===== src/rtl/lz77_pkg.sv =====
// Shared LZ77 parameters, token layout and decoder state encoding.
// Imported by the decoder, its history buffer and the compressor's output packer.
package lz77_pkg;

  localparam int DATA_W         = 8;
  localparam int SEARCH_SIZE    = 8;
  localparam int LOOKAHEAD_SIZE = 6;
  localparam int OFF_W          = 4;
  localparam int LEN_W          = 3;
  localparam int MAX_LEN        = LOOKAHEAD_SIZE - 1;
  localparam int PTR_W          = $clog2(SEARCH_SIZE);
  localparam int FILL_W         = $clog2(SEARCH_SIZE + 1);

  typedef struct packed {
    logic [OFF_W-1:0]  offset;
    logic [LEN_W-1:0]  length;
    logic [DATA_W-1:0] lit_char;
    logic              last;
  } token_t;

  typedef enum logic [2:0] {
    ST_IDLE = 3'd0,
    ST_WAIT = 3'd1,
    ST_COPY = 3'd2,
    ST_LIT  = 3'd3,
    ST_DONE = 3'd4
  } state_e;

  function automatic logic [LEN_W-1:0] clamp_len(input logic [LEN_W-1:0] len);
    return (int'(len) > MAX_LEN) ? LEN_W'(MAX_LEN) : len;
  endfunction

endpackage


===== src/rtl/lz77_history_buf.sv =====
// Circular history window: one write per emitted byte, combinational read
// at (write pointer - offset), fill count saturating at the window depth.
module lz77_history_buf
  import lz77_pkg::*;
(
  input  logic              clk,
  input  logic              rst_n,
  input  logic              clear_i,
  input  logic              wr_en_i,
  input  logic [DATA_W-1:0] wr_data_i,
  input  logic [PTR_W-1:0]  rd_offset_i,
  output logic [DATA_W-1:0] rd_data_o,
  output logic [FILL_W-1:0] fill_o
);

  logic [DATA_W-1:0] mem_q [SEARCH_SIZE];
  logic [PTR_W-1:0]  ptr_q, ptr_d;
  logic [FILL_W-1:0] fill_q, fill_d;
  logic [PTR_W-1:0]  rd_addr;

  always_comb begin
    ptr_d  = ptr_q;
    fill_d = fill_q;
    if (clear_i) begin
      ptr_d  = '0;
      fill_d = '0;
    end else if (wr_en_i) begin
      ptr_d = ptr_q + 1'b1;
      if (int'(fill_q) < SEARCH_SIZE) fill_d = fill_q + 1'b1;
    end
  end

  always_ff @(posedge clk) begin
    if (!rst_n) begin
      ptr_q  <= '0;
      fill_q <= '0;
    end else begin
      ptr_q  <= ptr_d;
      fill_q <= fill_d;
    end
  end

  // NOTE: the storage array has no reset; fill_q already marks which entries are meaningful.
  always_ff @(posedge clk) begin
    if (wr_en_i) mem_q[ptr_q] <= wr_data_i;
  end

  assign rd_addr   = ptr_q - rd_offset_i;
  assign rd_data_o = mem_q[rd_addr];
  assign fill_o    = fill_q;

endmodule


===== src/rtl/lz77_decoder.sv =====
// Streaming LZ77 decoder: turns (offset, length, char, last) tokens back into
// a byte stream, one byte per accepted output cycle.
module lz77_decoder
  import lz77_pkg::*;
(
  input  logic              clk,
  input  logic              rst_n,
  input  logic              start,
  input  logic              tok_valid,
  output logic              tok_ready,
  input  logic [OFF_W-1:0]  tok_offset,
  input  logic [LEN_W-1:0]  tok_length,
  input  logic [DATA_W-1:0] tok_char,
  input  logic              tok_last,
  output logic              out_valid,
  output logic [DATA_W-1:0] out_data,
  input  logic              out_ready,
  output logic              done,
  output logic              err
);

  state_e            state_q, state_d;
  token_t            tok_q, tok_d;
  logic              err_q, err_d;
  logic              hist_clr, hist_wr;
  logic [DATA_W-1:0] hist_rd;
  logic [FILL_W-1:0] fill;
  logic              off_range, off_bad, tok_illegal;

  lz77_history_buf u_hist (
    .clk         (clk),
    .rst_n       (rst_n),
    .clear_i     (hist_clr),
    .wr_en_i     (hist_wr),
    .wr_data_i   (out_data),
    .rd_offset_i (tok_q.offset[PTR_W-1:0]),
    .rd_data_o   (hist_rd),
    .fill_o      (fill)
  );

  always_comb begin
    off_range   = (int'(tok_offset) > int'(fill)) || (int'(tok_offset) > SEARCH_SIZE);
    off_bad     = (tok_offset == '0) || off_range;
    tok_illegal = off_range || ((tok_offset == '0) && (tok_length != '0))
                  || (int'(tok_length) > MAX_LEN);
  end

  // NOTE: every output and next-state signal gets a default first so no path infers a latch.
  always_comb begin
    state_d   = state_q;
    tok_d     = tok_q;
    err_d     = err_q;
    tok_ready = 1'b0;
    out_valid = 1'b0;
    out_data  = '0;
    done      = 1'b0;
    hist_clr  = 1'b0;
    hist_wr   = 1'b0;
    unique case (state_q)
      ST_IDLE, ST_DONE: begin
        done = (state_q == ST_DONE);
        if (start) begin
          state_d  = ST_WAIT;
          hist_clr = 1'b1;
          err_d    = 1'b0;
        end
      end
      ST_WAIT: begin
        tok_ready = 1'b1;
        if (tok_valid) begin
          // An unusable offset is stored as 0, which the copy path reads as "emit zeros".
          tok_d.offset   = off_bad ? '0 : tok_offset;
          tok_d.length   = clamp_len(tok_length);
          tok_d.lit_char = tok_char;
          tok_d.last     = tok_last;
          err_d          = err_q | tok_illegal;
          state_d        = (tok_length != '0) ? ST_COPY : ST_LIT;
        end
      end
      ST_COPY: begin
        out_valid = 1'b1;
        out_data  = (tok_q.offset == '0) ? '0 : hist_rd;
        if (out_ready) begin
          hist_wr      = 1'b1;
          tok_d.length = tok_q.length - 1'b1;
          if (tok_q.length == LEN_W'(1)) state_d = ST_LIT;
        end
      end
      ST_LIT: begin
        out_valid = 1'b1;
        out_data  = tok_q.lit_char;
        if (out_ready) begin
          hist_wr = 1'b1;
          state_d = tok_q.last ? ST_DONE : ST_WAIT;
        end
      end
      default: state_d = ST_IDLE;
    endcase
  end

  // The token's length field doubles as the remaining-copy counter.
  always_ff @(posedge clk) begin
    if (!rst_n) begin
      state_q <= ST_IDLE;
      tok_q   <= '0;
      err_q   <= 1'b0;
    end else begin
      state_q <= state_d;
      tok_q   <= tok_d;
      err_q   <= err_d;
    end
  end

  assign err = err_q;

endmodule


===== config.mk =====
export PLATFORM = asap7
export DESIGN_NAME = lz77_decoder
export DESIGN_NICKNAME = d
export VERILOG_FILES = /design/src/rtl/lz77_pkg.sv /design/src/rtl/lz77_history_buf.sv /design/src/rtl/lz77_decoder.sv
export SDC_FILE = /design/constraint.sdc
export NUM_CORES = 1
export LEC_CHECK = 0
export BUFFER_PORTS_ARGS = -buffer_cell BUFx2_ASAP7_75t_R
export CAP_MARGIN = 20
export CORE_MARGIN = 1
export CORE_UTILIZATION = 51
export CORNER = WC
export CTS_BUF_LIST = BUFx8_ASAP7_75t_R BUFx16f_ASAP7_75t_R
export DETAILED_ROUTE_END_ITERATION = 10
export GPL_ROUTABILITY_DRIVEN = 0
export PLACE_DENSITY_LB_ADDON = 0.12
export SLEW_MARGIN = 10
export SYNTH_ARGS = -nofsm -noshare
export SYNTH_HDL_FRONTEND = slang
export SYNTH_SLANG_ARGS = --single-unit

===== constraint.sdc =====
# times in ps, capacitances in fF
create_clock -name clk -period 745 [get_ports clk]
set_clock_uncertainty 5 [all_clocks]
set_input_delay 74.5 -clock clk [delete_from_list [all_inputs] [get_ports clk]]
set_output_delay 74.5 -clock clk [all_outputs]
set_load 5 [all_outputs]

===== asap7_excerpts/config.mk =====
# Excerpt of asap7/config.mk
# A value set with ?= is a default, which the design's own settings replace.
export DONT_USE_CELLS          = *x1p*_ASAP7* *xp*_ASAP7*
export DONT_USE_CELLS          += SDF* ICG*
export IO_PLACER_H             ?= M4
export IO_PLACER_V             ?= M5
export PLACE_DENSITY ?= 0.60
export MIN_ROUTING_LAYER       ?= M2
export MIN_CLK_ROUTING_LAYER   ?= M4
export MAX_ROUTING_LAYER       ?= M7

===== asap7_excerpts/tech.lef =====
# Excerpt of asap7/lef/asap7_tech_1x_201209.lef
LAYER M2
  TYPE ROUTING ;
  DIRECTION HORIZONTAL ;
  WIDTH 0.018 ;
  PITCH 0.045 0.036 ;
END M2
LAYER M3
  TYPE ROUTING ;
  DIRECTION VERTICAL ;
  PITCH 0.036 ;
  WIDTH 0.018 ;
END M3
LAYER M4
  TYPE ROUTING ;
  DIRECTION HORIZONTAL ;
  PITCH 0.048 ;
  WIDTH 0.024 ;
END M4
LAYER M5
  TYPE ROUTING ;
  DIRECTION VERTICAL ;
  PITCH 0.048 ;
  WIDTH 0.024 ;
END M5
LAYER M6
  TYPE ROUTING ;
  DIRECTION HORIZONTAL ;
  PITCH 0.064 ;
  WIDTH 0.032 ;
END M6
LAYER M7
  TYPE ROUTING ;
  DIRECTION VERTICAL ;
  PITCH 0.064 ;
  WIDTH 0.032 ;
  TYPE ROUTING ;
  DIRECTION VERTICAL ;
END M7
# Excerpt of asap7/lef/asap7sc7p5t_28_R_1x_220121a.lef
SITE asap7sc7p5t
  CLASS CORE ;
  SIZE 0.054 BY 0.270 ;
END asap7sc7p5t

===== asap7_excerpts/setRC.tcl =====
# Excerpt of asap7/setRC.tcl
# Resistance in kohm and capacitance in fF, per um of wire. Final timing uses extracted values instead.
set_layer_rc -layer M2 -resistance 4.62311E-02 -capacitance 1.84542E-01
set_layer_rc -layer M3 -resistance 3.63251E-02 -capacitance 1.53955E-01
set_layer_rc -layer M4 -resistance 2.03083E-02 -capacitance 1.89434E-01
set_layer_rc -layer M5 -resistance 1.93005E-02 -capacitance 1.71593E-01
set_layer_rc -layer M6 -resistance 1.18619E-02 -capacitance 1.76146E-01
set_layer_rc -layer M7 -resistance 1.25311E-02 -capacitance 1.47030E-01
set_wire_rc -signal -resistance 3.23151E-02 -capacitance 1.73323E-01
set_wire_rc -clock -resistance 5.13971E-02 -capacitance 1.44549E-01

===== asap7_excerpts/cells.lib =====
/* Parts of the Liberty data used for synthesis and timing (excerpt, values as in the source).
   Cells: for some kinds of gate, the type with the most instances after synthesis of the first run.
   It also covers part of the worst setup path after layout of the first run. Delay tables are given
   for some arcs of that path, cut to the rows and columns near its slews and loads. Where several
   tables fit an arc's edges, the slowest sets its delay; tables that set no delay on this path are
   left out. Further tables are examples, with their first few index points only. Units and nominal
   conditions, the same in each file, are given once. Other cells, attributes and tables are
   omitted. */
/* asap7/lib/NLDM/asap7sc7p5t_INVBUF_RVT_SS_nldm_220122.lib.gz */
library (asap7sc7p5t_INVBUF_RVT_SS_nldm_211120) {
  delay_model : table_lookup;
  capacitive_load_unit (1,ff);
  leakage_power_unit : "1pW";
  time_unit : "1ps";
  voltage_unit : "1V";
  nom_temperature : 100;
  nom_voltage : 0.63;
  operating_conditions (PVT_0P63V_100C) {
    process : 1;
    temperature : 100;
    voltage : 0.63;
  }
  lu_table_template (delay_template_7x7_x1) {
    variable_1 : input_net_transition;
    variable_2 : total_output_net_capacitance;
  }
  cell (BUFx2_ASAP7_75t_R) {
    area : 0.0729;
    pin (Y) {
      direction : output;
      function : "A";
      timing () {
        related_pin : "A";
        timing_sense : positive_unate;
        timing_type : combinational;
        cell_fall (delay_template_7x7_x1) {
          index_1 ("10, 20");
          index_2 ("2.88, 5.76");
          values ( \
            "33.9744, 41.8852", \
            "37.607, 45.5072" \
          );
        }
      }
    }
    pin (A) {
      direction : input;
      capacitance : 0.5065;
    }
  }
  cell (INVx1_ASAP7_75t_R) {
    area : 0.04374;
    pin (Y) {
      direction : output;
      function : "!A";
      timing () {
        related_pin : "A";
        timing_sense : negative_unate;
        timing_type : combinational;
        cell_fall (delay_template_7x7_x1) {
          index_1 ("40, 80");
          index_2 ("0.72, 1.44, 2.88");
          values ( \
            "17.9629, 23.5335, 31.9242", \
            "24.2246, 32.2549, 44.0278" \
          );
        }
      }
    }
    pin (A) {
      direction : input;
      capacitance : 0.578766;
    }
  }
}
/* asap7/lib/NLDM/asap7sc7p5t_OA_RVT_SS_nldm_211120.lib.gz */
library (asap7sc7p5t_OA_RVT_SS_nldm_211120) {
  lu_table_template (delay_template_7x7_x1) {
    variable_1 : input_net_transition;
    variable_2 : total_output_net_capacitance;
  }
  cell (OA211x2_ASAP7_75t_R) {
    area : 0.11664;
    pin (Y) {
      direction : output;
      function : "(A1 * B * C) + (A2 * B * C)";
      timing () {
        related_pin : "C";
        timing_sense : positive_unate;
        timing_type : combinational;
        when : "(A1 * A2 * B)";
        cell_fall (delay_template_7x7_x1) {
          index_1 ("20, 40");
          index_2 ("1.44, 2.88");
          values ( \
            "60.2558, 66.5479", \
            "67.6786, 73.9354" \
          );
        }
      }
    }
    pin (A1) {
      direction : input;
      capacitance : 0.452518;
    }
    pin (A2) {
      direction : input;
      capacitance : 0.481403;
    }
    pin (B) {
      direction : input;
      capacitance : 0.364942;
    }
    pin (C) {
      direction : input;
      capacitance : 0.375156;
    }
  }
  cell (OA21x2_ASAP7_75t_R) {
    area : 0.10206;
    leakage_power () {
      value : 2495.68;
    }
    pin (Y) {
      direction : output;
      function : "(A1 * B) + (A2 * B)";
    }
    pin (A1) {
      direction : input;
      capacitance : 0.513005;
    }
    pin (A2) {
      direction : input;
      capacitance : 0.542924;
    }
    pin (B) {
      direction : input;
      capacitance : 0.531608;
    }
  }
}
/* asap7/lib/NLDM/asap7sc7p5t_SEQ_RVT_SS_nldm_220123.lib */
library (asap7sc7p5t_SEQ_RVT_SS_nldm_220123) {
  lu_table_template (delay_template_7x7) {
    variable_1 : input_net_transition;
    variable_2 : total_output_net_capacitance;
  }
  power_lut_template (passive_power_template_7x1) {
    variable_1 : input_transition_time;
  }
  cell (DFFHQNx1_ASAP7_75t_R) {
    area : 0.2916;
    leakage_power () {
      value : 3148.24;
    }
    pin (QN) {
      direction : output;
      function : "IQN";
      timing () {
        related_pin : "CLK";
        timing_sense : non_unate;
        timing_type : rising_edge;
        cell_rise (delay_template_7x7) {
          index_1 ("20, 40");
          index_2 ("1.44, 2.88");
          values ( \
            "82.0118, 94.5251", \
            "88.81, 101.323" \
          );
        }
      }
    }
    pin (CLK) {
      direction : input;
      capacitance : 0.446638;
      internal_power () {
        when : "(!D * !QN)";
        fall_power (passive_power_template_7x1) {
          index_1 ("5, 10, 20");
          values ( \
            "0.451302, 0.449199, 0.445102" \
          );
        }
      }
    }
    pin (D) {
      direction : input;
      capacitance : 0.524726;
    }
    ff (IQN,IQNN) {
      clocked_on : "CLK";
      next_state : "!D";
    }
  }
}
/* asap7/lib/NLDM/asap7sc7p5t_SIMPLE_RVT_SS_nldm_211120.lib.gz */
library (asap7sc7p5t_SIMPLE_RVT_SS_nldm_211120) {
  lu_table_template (delay_template_7x7_x1) {
    variable_1 : input_net_transition;
    variable_2 : total_output_net_capacitance;
  }
  cell (FAx1_ASAP7_75t_R) {
    area : 0.20412;
    pin (CON) {
      direction : output;
      function : "(!A * !B) + (!A * !CI) + (!B * !CI)";
    }
    pin (SN) {
      direction : output;
      function : "(A * B * !CI) + (A * !B * CI) + (!A * B * CI) + (!A * !B * !CI)";
      timing () {
        related_pin : "CI";
        timing_sense : positive_unate;
        timing_type : combinational;
        when : "(A * !B)";
        cell_rise (delay_template_7x7_x1) {
          index_1 ("20, 40, 80");
          index_2 ("1.44, 2.88");
          values ( \
            "74.9133, 114.693", \
            "81.4707, 121.712", \
            "93.5418, 134.235" \
          );
        }
      }
    }
    pin (A) {
      direction : input;
      capacitance : 1.68142;
    }
    pin (B) {
      direction : input;
      capacitance : 1.83977;
    }
    pin (CI) {
      direction : input;
      capacitance : 1.3961;
    }
  }
  cell (NAND2x1_ASAP7_75t_R) {
    area : 0.08748;
    leakage_power () {
      value : 1019.9;
    }
    pin (Y) {
      direction : output;
      function : "(!A) + (!B)";
      timing () {
        related_pin : "A";
        timing_sense : negative_unate;
        timing_type : combinational;
        cell_rise (delay_template_7x7_x1) {
          index_1 ("20, 40");
          index_2 ("0.72, 1.44");
          values ( \
            "20.3222, 25.1208", \
            "27.0473, 32.5429" \
          );
        }
      }
    }
    pin (A) {
      direction : input;
      capacitance : 0.924899;
    }
    pin (B) {
      direction : input;
      capacitance : 0.924444;
    }
  }
  cell (OR2x2_ASAP7_75t_R) {
    area : 0.08748;
    pin (Y) {
      direction : output;
      function : "(A) + (B)";
      timing () {
        related_pin : "B";
        timing_sense : positive_unate;
        timing_type : combinational;
        cell_fall (delay_template_7x7_x1) {
          index_1 ("10, 20, 40");
          index_2 ("1.44, 2.88");
          values ( \
            "35.9717, 41.1937", \
            "38.7949, 44.0292", \
            "45.0362, 50.2291" \
          );
        }
      }
    }
    pin (A) {
      direction : input;
      capacitance : 0.473034;
    }
    pin (B) {
      direction : input;
      capacitance : 0.486821;
    }
  }
}

* Use of the excerpt's cells after synthesis of the first run
** Cells by type
- DFFHQNx1 :: count 91, area 26.536 µm²
- OA21x2 :: count 76, area 7.757 µm²
- NAND2x1 :: count 64, area 5.599 µm²
- INVx1 :: count 47, area 2.056 µm²
- BUFx2 :: count 41, area 2.989 µm²
- OA211x2 :: count 26, area 3.033 µm²
- OR2x2 :: count 17, area 1.487 µm²
- FAx1 :: count 1, area 0.204 µm²
- other types (30) :: count 246, area 25.763 µm²
- all cells :: count 609, area 75.422 µm²

* Slew, load and delay along the final worst setup path of the first run
Extracted parasitics: loads include the wires, and delays are computed at the effective capacitance, not at the whole load.
** Start of the path
- Kind :: reg-to-output
- Launch clock arrival :: 78.3 ps
** Arc by arc
- DFFHQNx1 :: arc CLK -> QN, edges rise -> rise, input wire delay 0.0 ps, slew at the input 27.2 ps, fanout 3, load capacitance 2.86 fF, arc delay 96.7 ps
- INVx1 :: arc A -> Y, edges rise -> fall, input wire delay 0.1 ps, slew at the input 58.9 ps, fanout 3, load capacitance 2.28 fF, arc delay 33.4 ps
- NAND2x1 :: arc A -> Y, edges fall -> rise, input wire delay 0.1 ps, slew at the input 37.2 ps, fanout 1, load capacitance 1.44 fF, arc delay 31.5 ps
- FAx1 :: arc CI -> SN, edges rise -> rise, input wire delay 0.1 ps, slew at the input 35.0 ps, fanout 2, load capacitance 1.58 fF, arc delay 83.6 ps
- BUFx8 :: arc A -> Y, edges rise -> rise, input wire delay 0.1 ps, slew at the input 95.1 ps, fanout 40, load capacitance 27.97 fF, arc delay 80.3 ps
- NAND2x1 :: arc B -> Y, edges rise -> fall, input wire delay 3.0 ps, slew at the input 65.4 ps, fanout 1, load capacitance 0.45 fF, arc delay 18.4 ps
- OA211x2 :: arc C -> Y, edges fall -> fall, input wire delay 0.0 ps, slew at the input 20.6 ps, fanout 1, load capacitance 0.72 fF, arc delay 57.3 ps
- AO21x1 :: arc B -> Y, edges fall -> fall, input wire delay 0.1 ps, slew at the input 24.4 ps, fanout 1, load capacitance 0.70 fF, arc delay 35.8 ps
- AO22x1 :: arc A2 -> Y, edges fall -> fall, input wire delay 0.1 ps, slew at the input 19.2 ps, fanout 2, load capacitance 1.14 fF, arc delay 43.7 ps
- OR2x2 :: arc B -> Y, edges fall -> fall, input wire delay 0.1 ps, slew at the input 21.7 ps, fanout 1, load capacitance 0.93 fF, arc delay 37.4 ps
- BUFx2 :: arc A -> Y, edges fall -> fall, input wire delay 0.1 ps, slew at the input 14.8 ps, fanout 1, load capacitance 5.10 fF, arc delay 41.5 ps
** At the end point
- Data arrival time :: 642.3 ps
- Data required time :: 665.5 ps
- Path slack :: 23.2 ps

==> metrics.txt, run 1 <==
Clock Path Buffers 2; Starting Density 0.525; Root Driver BUFx8; most used cell, CP NAND2x1; headroom to the max-slew limit 0.266; Internal 0.201 mW; critical-path maximum fanout 40; largest area contributor in the netlist DFFHQNx1; global-route wire length before repair 2.41 mm; aggregate global-route resource usage 0.0960; number of nets with antenna violations after detailed routing 0; total power 0.285 mW; worst setup path endpoint out_data[3]; WP data required 666 ps; total wire length 1.51 mm; Net Sw Frac 0.292; average instance area after synthesis 0.124 um2; Max Cap Violations 0; first-pass iteration count of the detailed router 4; Die H 14.2 um; static leakage 1060 nW; Netlist cell types 38; Worst Hold Class in -> reg; CP max-delay cell DFFHQNx1; Final Cycle Share 0.969; Critical R2R Capture u_hist.mem_q[4][6]$_DFFE_PP_; Startpoint Class register; clock share of power 0.274; switching power 0.0833 mW; Synth Register Bits 91; Post-Synthesis Cells 609; critical-path cell list INVx1 -> NAND2x1 -> FAx1 -> BUFx8 -> NAND2x1 -> OA211x2 -> AO21x1 -> AO22x1 -> OR2x2 -> BUFx2; Yosys warning count 1; Post-CTS Hold Fix Bufs 0; clk sinks 91; R2R Path Start tok_q[12]$_SDFFE_PN0P_; Max Slew Vio Count 0; ANT cells 0; Layout Nets 638; Rows 44; port bufs 32; Setup Viol. Count Final 0; width of the die 14.2 um; top-area cell type share of the netlist area 0.352; synth top area cells DFFHQNx1, OA21x2, NAND2x1; CTS H-tree depth 3; Syn Nets 631; I/O Pins 33; setup_tns 0 ps; Pwr Density 3590 nW/um2; WL per Instance 2.13 um; flop-to-flop setup slack 113 ps; R2R cell count 10; Worst Tran Pin Value 235 ps; fin util 0.553; Core Region 144 um2; Die Area 201 um2; area delta synth->final 5.45%; VDD IR max 1130 uV; synthesized area 75.4 um2; CTS clk-pin slew, worst paths 28 ps; CP endpoint kind output pin; sequential share of the synthesized area 0.352; vias per cell 7.57; DR iter-0 viols 161; Data arrival, critical path 642 ps; Peak Freq 1.39 GHz; number of global-route vias before repair 4851; global route overflow 0; DR vias 5369; hold slack 38.1 ps; Worst-Skew Late Latency 80 ps; placed wire-length estimate 1.03 mm; sequential share of power 0.491; DRC 0; critical path type reg -> out; fin crit period 722 ps; share of cells above drive strength 1 0.378; Worst path max stage delay 97 ps; CTS tree built; Critical path origin tok_q[12]$_SDFFE_PN0P_; Final Hold Fails 0; combinational share of power 0.235; Num CTS Buffers 9; largest net degree at the start of global routing 41; status finished clean
-- layout by cell type, fill, tap and decap left out, types with 2 or more instances in the layout --
master and instances:
INVx2 2, OR2x2 17, AND5x1 5, OA211x2 26, AND2x2 33, INVx5 4
OR3x1 22, XNOR2x1 2, OR4x1 4, AND4x1 5, OA21x2 76, BUFx8 10
OR5x1 2, AO21x2 3, AO221x2 4, BUFx2 43, AOI21x1 12, AO21x1 49
BUFx4f 2, NOR2x1 30, DFFHQNx1 91, NAND3x1 3, XNOR2x2 4, AO22x1 6
OA22x2 4, INVx1 49, AND3x1 22, NAND2x1 64, AO221x1 16
-- critical path: cells and delay by family (launching register included) --
kind / cells / cell delay (ps)
and+or+nand+nor: 3 / 87
DFF: 1 / 97
adders and majority gates: 1 / 84
AOI/OAI and AO/OA: 3 / 137
buffers and inverters: 3 / 155
-- worst min path at each step --
stage,from,endpoint,slack [ps],depth (start not counted)
2_1_floorplan,rst_n,state_q[2]$_SDFFE_PN0P_,84,2
3_3_place_gp,u_hist.mem_q[2][7]$_DFFE_PP_,u_hist.mem_q[2][7]$_DFFE_PP_,91,2
3_5_place_dp,u_hist.mem_q[0][6]$_DFFE_PP_,u_hist.mem_q[0][6]$_DFFE_PP_,91,2
4_1_cts,tok_char[1],tok_q[2]$_SDFFE_PN0P_,36,2
5_1_grt,tok_char[1],tok_q[2]$_SDFFE_PN0P_,33,2
6_report,tok_char[5],tok_q[6]$_SDFFE_PN0P_,38,2
-- cells in the mapped netlist --
cell / count
INVx2: 1
AO221x2: 4
NAND3x2: 1
FAx1: 1
NOR3x1: 1
XNOR2x2: 4
OAI21x1: 1
OA21x2: 76
AO21x1: 49
OR3x1: 22
NOR2x1: 30
AND3x1: 22
AO31x2: 1
AO222x2: 1
BUFx2: 41
OA211x2: 26
AND4x1: 5
BUFx3: 4
BUFx6f: 6
INVx1: 47
DFFHQNx1: 91
AO21x2: 3
NAND2x1: 64
AND2x2: 33
XNOR2x1: 2
OA22x2: 4
AO32x1: 1
AND5x1: 5
NAND3x1: 3
AO22x1: 6
OA222x2: 1
OR5x1: 2
OA33x2: 1
OR2x2: 17
AO221x1: 16
AOI21x1: 12
XOR2x2: 1
OR4x1: 4
-- area by class of cell --
cell class	count	area (um2)
repair buffers	47	3.63
clock inverters	7	0.554
multi-input cells	419	42.6
fillers	770	64.2
well taps	88	2.57
flip-flops and latches	91	26.5
clock buffers	9	1.57
inverters	48	2.11
-- cells by family (layout without fill, tap and decap cells) --
| family | Yosys count | after routing | share of synthesized area |
|---|---|---|---|
| AND/OR/NAND/NOR | 209 | 209 | 0.253 |
| AO/OA/AOI/OAI | 202 | 202 | 0.293 |
| buffers and inverters | 99 | 111 | 0.0839 |
| flip-flops | 91 | 91 | 0.352 |
| XOR/XNOR | 7 | 7 | 0.0153 |
| adder cells (fa/ha/maj) | 1 | 1 | 0.00271 |
-- power by group through the flow --
stage	combinational, mW	sequential [mW]	clock [mW]
after floorplan	0.0635	0.142	0
after global placement	0.0655	0.144	0
after detailed placement	0.0661	0.144	0
after CTS	0.0664	0.140	0.0787
after global routing	0.0702	0.141	0.0821
final	0.0671	0.140	0.0782
-- state kept, by name (all words and copies together) (netlist names) --
name	flops
u_hist.fill_o	4
tok_q	16
err	1
u_hist.mem_q	64
u_hist.ptr_q	3
state_q	3
-- metrics by stage --
stage                     setup slack (ps)  area (um2)  instances
after floorplan                       71.4        75.4        609
after global placement                62.0        77.1        691
after detailed placement              51.1        77.1        691
after CTS                             2.38        79.2        707
after global routing                 -2.97        79.5        709
final                                 23.2        79.5        709
-- what timing repair did --
action | 4_1_cts | 5_1_grt
setup endpoints to repair | 8 | 8
setup buffers | 0 | 0
resized for setup | 2 | 2
cloned | 0 | 0
-- metal layers --
layer | vias up | track usage | wire [um]
M7 | - | 0 | 0
M6 | 0 | 0 | 0
M5 | 0 | 0.0237 | 26
M2 | 3007 | 0.238 | 658
M4 | 25 | 0.0197 | 94
M3 | 220 | 0.186 | 728
M1 | 2117 | - | -
(Power assumes the default switching activity.)
==> run 2: changes to the inputs <==
==> constraint.sdc (replaced) <==
# times in ps, capacitances in fF
create_clock -name clk -period 745 [get_ports clk]
set_clock_uncertainty 5 [all_clocks]
set_input_delay 149 -clock clk [delete_from_list [all_inputs] [get_ports clk]]
set_output_delay 149 -clock clk [all_outputs]
set_load 5 [all_outputs]
==> metrics.txt, run 2 (synthesized netlist as in run 1, its figures left out) <==
status finished clean; Core Region 144 um2 (unchanged); total power 0.298 mW (+4.5%); Layout Nets 650 (+1.9%); area delta synth->final 8.24%; largest net degree at the start of global routing 24 (-41%); Fillers 769 (-0.13%); RSZ-0062 raised after global routing true; VDD IR max 1070 uV (-5.1%); Final Cycle Share 0.980 (+0.0114); fin crit period 730 ps (+8.47 ps); hold path cells 2 (unchanged); Post-Layout Cell Count 721 (+1.7%); Clock Path Buffers 2 (unchanged); Data arrival, critical path 576 ps (-66 ps); DRC 0 (unchanged); register area 26.5 um2 (unchanged); WP data required 591 ps (-75 ps); Max Cap Violations 0 (unchanged); M2 WL 637 um (-3.2%); global route overflow 0 (unchanged); Worst Tran Pin Value 197 ps (-37.7 ps); Worst path max stage delay 87 ps (-10 ps); critical path type reg -> out; Rows 44 (unchanged); CP endpoint kind output pin; Worst Hold Class reg -> reg; number of global-route vias before repair 4877 (+0.54%); M4 wire length 115 um (+22%); Setup Viol. Count Final 0 (unchanged); Biggest register u_hist.mem_q; Starting Density 0.525 (unchanged); Startpoint Class register; total wire length 1.52 mm (+0.99%); Cells after DPL 699 (+1.2%); Die Area 201 um2 (unchanged); ANT cells 0 (unchanged); first-pass iteration count of the detailed router 4 (unchanged); DR vias 5414 (+0.84%); CTS H-tree depth 3 (unchanged); aggregate global-route resource usage 0.0958 (-0.000199); share of cells above drive strength 1 0.397 (+0.0181); M3 routed WL 743 um (+2.1%); CTS clk-pin slew, worst paths 27 ps (about the same); Final Hold Fails 0 (unchanged); Die H 14.2 um (unchanged); hold slack 91.9 ps (+53.8 ps); Peak Freq 1.37 GHz (-1.2%); DR iter-0 viols 142 (-12%); headroom to the max-slew limit 0.384 (+0.118); Worst-Skew Late Latency 79 ps (about the same); static leakage 1120 nW (+5.6%); CTS tree built; port bufs 32 (unchanged); max reg flops 64 (unchanged); clk sinks 91 (unchanged); Pwr Density 3650 nW/um2 (+1.8%); commonest non-fill, non-tap cell in the layout DFFHQNx1; Max Slew Vio Count 0 (unchanged); I/O Pins 33 (unchanged); fin util 0.568 (+0.0146); Num CTS Buffers 9 (unchanged); critical-path cell list INVx2 -> NAND2x2 -> FAx1 -> BUFx3 -> BUFx12f -> NAND2x1 -> OA211x2 -> AO21x1 -> AO22x1 -> OR2x2 -> BUFx6f; placed wire-length estimate 1.07 mm (+3.8%); vias per cell 7.51 (-0.84%); most frequent cells in the layout DFFHQNx1, OA21x2, NAND2x1, BUFx2, AO21x1; critical-path maximum fanout 19 (-53%); R2R cell count 11 (+1); global-route wire length before repair 2.41 mm (about the same); CP max-delay cell DFFHQNx1; number of nets with antenna violations after detailed routing 0 (unchanged); area of the multi-input gates 42.6 um2 (+0.14%); WL per Instance 2.11 um (-0.69%); Root Driver BUFx8; width of the die 14.2 um (unchanged)
run 2: changes by cell type in the layout (fill, tap and decap cells not counted), sizes merged:
cell / change
CKINVDC: +1
INV: -3
BUF: +14
run 2: area by class of cell:
| class | instances | area share |
|---|---|---|
| Multi-Input combinational cell | 419 | 0.522 |
| Sequential cell | 91 | 0.325 |
| Timing Repair Buffer | 59 | 0.0607 |
| Tap cell | 88 | 0.0314 |
| Clock buffer | 11 | 0.0271 |
| Inverter | 48 | 0.0266 |
| Clock inverter | 5 | 0.00697 |
run 2: stage by stage:
stage	area, um2	worst slack, ps	setup TNS (ps)
6_report	81.6	14.8	0
5_1_grt	81.6	-5.22	-5.82
4_1_cts	80.8	0.421	0
3_5_place_dp	77.7	50.2	0
3_3_place_gp	77.7	65.3	0
2_1_floorplan	75.4	6.04	0
run 2: final timing paths:
path                           startpoint                      endpoint  slack, ps
max                tok_q[12]$_SDFFE_PN0P_                   out_data[3]         15
min reg2reg  u_hist.mem_q[5][1]$_DFFE_PP_  u_hist.mem_q[5][1]$_DFFE_PP_         92
min          u_hist.mem_q[5][1]$_DFFE_PP_  u_hist.mem_q[5][1]$_DFFE_PP_         92
max reg2reg        tok_q[12]$_SDFFE_PN0P_  u_hist.mem_q[6][7]$_DFFE_PP_        175
run 2: report_power, final:
group | total, mW | internal (mW) | switching, mW
logic | 0.0674 | 0.0351 | 0.0315
registers | 0.140 | 0.131 | 0.00910
clock network | 0.0904 | 0.0485 | 0.0419
total | 0.298 | 0.215 | 0.0825
run 2: what timing repair did:
| item | in CTS | in global routing |
|---|---|---|
| hold buffers | 0 | 0 |
| pin swaps | 1 | 1 |
| cloned | 0 | 0 |
| setup buffers | 3 | 1 |
| endpoints found under the setup margin | 8 | 8 |
| gates resized for setup | 5 | 11 |
run 2: worst max-delay path: cells and delay by family, from the launching register on:
kind,cells,cell delay [ps]
compound gates,3,133
fa+ha+maj,1,66
buf+inv,4,135
flops,1,87
simple gates,3,75
run 2: layer usage:
layer,track usage,part of all wire,vias up
M1,-,-,2142
M2,0.225,0.42,2964
M3,0.195,0.49,282
M4,0.0211,0.076,26
M5,0.0233,0.017,0
M6,0,0,0
M7,0,0,-
==> run 3: changes to the inputs <==
==> constraint.sdc (replaced) <==
# times in ps, capacitances in fF
create_clock -name clk -period 760 [get_ports clk]
set_clock_uncertainty 5 [all_clocks]
set_input_delay 152 -clock clk [delete_from_list [all_inputs] [get_ports clk]]
set_output_delay 152 -clock clk [all_outputs]
set_load 5 [all_outputs]
==> metrics.txt, run 3 (synthesized netlist as in run 1, its figures left out) <==
status finished clean; number of global-route vias before repair 4942 (+1.3%); area delta synth->final 9.47%; Layout Nets 657 (+1.1%); number of nets with antenna violations after detailed routing 0 (unchanged); Starting Density 0.525 (unchanged); WL per Instance 2.11 um (-0.12%); critical-path cell list INVx2 -> NAND2x1 -> FAx1 -> BUFx3 -> BUFx12f -> NAND2x1 -> OA211x2 -> AO21x1 -> AO22x2 -> OR2x2 -> BUFx4f; Fillers 786 (+2.2%); most frequent cells in the layout DFFHQNx1, OA21x2, NAND2x1, BUFx2, AO21x1; clk sinks 91 (unchanged); CP max-delay cell DFFHQNx1; Core Region 144 um2 (unchanged); Clock Path Buffers 2 (unchanged); Root Driver BUFx8; hold slack 92.0 ps (+0.0576 ps); Worst Hold Class reg -> reg; Startpoint Class register; Final Hold Fails 0 (unchanged); Worst Tran Pin Value 239 ps (+41.9 ps); Buf/Inv on CP 4 (unchanged); Max Slew Vio Count 0 (unchanged); Finished Cell Area 82.6 um2 (+1.1%); CTS clk-pin slew, worst paths 30 ps (+3 ps); Final Cycle Share 0.977; static leakage 1130 nW (+0.68%); global-route wire length before repair 2.41 mm (unchanged); global route overflow 0 (unchanged); Setup Viol. Count Final 0 (unchanged); WP data required 603 ps (+12 ps); CTS H-tree depth 3 (unchanged); largest net degree at the start of global routing 24 (unchanged); ANT cells 0 (unchanged); Biggest register u_hist.mem_q; headroom to the max-slew limit 0.253 (-0.131); Pwr Density 3570 nW/um2 (-2.2%); first-pass iteration count of the detailed router 4 (unchanged); I/O Pins 33 (unchanged); cell family with the largest share of critical-path delay buffers and inverters; commonest non-fill, non-tap cell in the layout DFFHQNx1; DR vias 5378 (-0.66%); width of the die 14.2 um (unchanged); Die Area 201 um2 (unchanged); Worst path max stage delay 89 ps (+2 ps); Rows 44 (unchanged); share of cells above drive strength 1 0.405 (+0.00816); VDD IR max 1410 uV (+32%); DR iter-0 viols 133 (-6.3%); most used cell, CP NAND2x1; Final WS setup 17.5 ps (+2.73 ps); fin crit period 743 ps; Worst-Skew Late Latency 80 ps (about the same); area post-placement 77.7 um2 (about the same); CTS tree built; vias per cell 7.39 (-1.6%); critical path type reg -> out; max reg flops 64 (unchanged); Max Cap Violations 0 (unchanged); critical-path maximum fanout 10 (-9); Num CTS Buffers 9 (unchanged); aggregate global-route resource usage 0.0954 (-0.000399); Post-Place Worst Slack 43.4 ps (-6.74 ps); Post-CTS Hold Fix Bufs 0 (unchanged); Die H 14.2 um (unchanged); CP endpoint kind output pin; Data arrival, critical path 586 ps (+9 ps); Peak Freq 1.35 GHz; total wire length 1.54 mm (+0.85%); DRC 0 (unchanged); port bufs 32 (unchanged); RSZ-0062 raised after global routing true; placed wire-length estimate 1.06 mm (-1.3%)
[run 3: worst register-to-register path: cells and delay by family, from the launching register on]
| family | cells | stage delay (ps) |
|---|---|---|
| adder cells (fa/ha/maj) | 1 | 66 |
| flip-flops | 1 | 89 |
| buffers and inverters | 5 | 199 |
| AND/OR/NAND/NOR | 1 | 26 |
| AO/OA/AOI/OAI | 4 | 168 |
[run 3: cell type report]
| type | count | area [um2] | share of cell area |
|---|---|---|---|
| clock inverters | 6 | 1.53 | 0.0185 |
| flip-flops and latches | 91 | 26.5 | 0.321 |
| inverters | 48 | 2.14 | 0.0260 |
| well taps | 88 | 2.57 | 0.0311 |
| clock buffers | 10 | 1.90 | 0.0230 |
| multi-input cells | 419 | 42.6 | 0.516 |
| repair buffers | 66 | 5.32 | 0.0645 |
[run 3: stage by stage]
step | std cells | util | power, mW | setup TNS [ps]
6_report | 728 | 0.575 | 0.295 | 0
2_1_floorplan | 609 | - | 0.202 | 0
5_1_grt | 728 | 0.575 | 0.303 | -4.92
3_3_place_gp | 698 | 0.540 | 0.205 | 0
4_1_cts | 716 | 0.566 | 0.294 | 0
3_5_place_dp | 698 | 0.540 | 0.206 | 0
[run 3: what timing repair did]
| action | CTS | global route |
|---|---|---|
| gates resized for setup | 5 | 8 |
| setup buffers | 1 | 9 |
| endpoints found under the setup margin | 8 | 8 |
| cloned | 1 | 1 |
| pin swaps | 1 | 4 |
[run 3: path summary, 6_finish.rpt]
path                                start                           end  slack (ps)  cells past startpoint
max                tok_q[12]$_SDFFE_PN0P_                   out_data[3]          17                     11
max reg2reg        tok_q[12]$_SDFFE_PN0P_  u_hist.mem_q[4][6]$_DFFE_PP_         188                     11
min          u_hist.mem_q[0][1]$_DFFE_PP_  u_hist.mem_q[0][1]$_DFFE_PP_          92                      2
min reg2reg  u_hist.mem_q[0][1]$_DFFE_PP_  u_hist.mem_q[0][1]$_DFFE_PP_          92                      2
[run 3: metal layers]
metal,routed length [um],part of all wire,vias to the layer above,track usage
M1,-,-,2156,-
M2,634,0.41,2940,0.220
M3,771,0.50,257,0.198
M4,109,0.071,25,0.0252
M5,21,0.014,0,0.0183
M6,0,0,0,0
M7,0,0,-,0
[run 3: power by group]
part | internal (mW) | total [mW] | switching [mW] | leakage (nW)
Combinational | 0.0355 | 0.0676 | 0.0312 | 817
Sequential | 0.128 | 0.137 | 0.00878 | 259
Clock | 0.0437 | 0.0901 | 0.0464 | 49.6
Total | 0.207 | 0.295 | 0.0864 | 1130
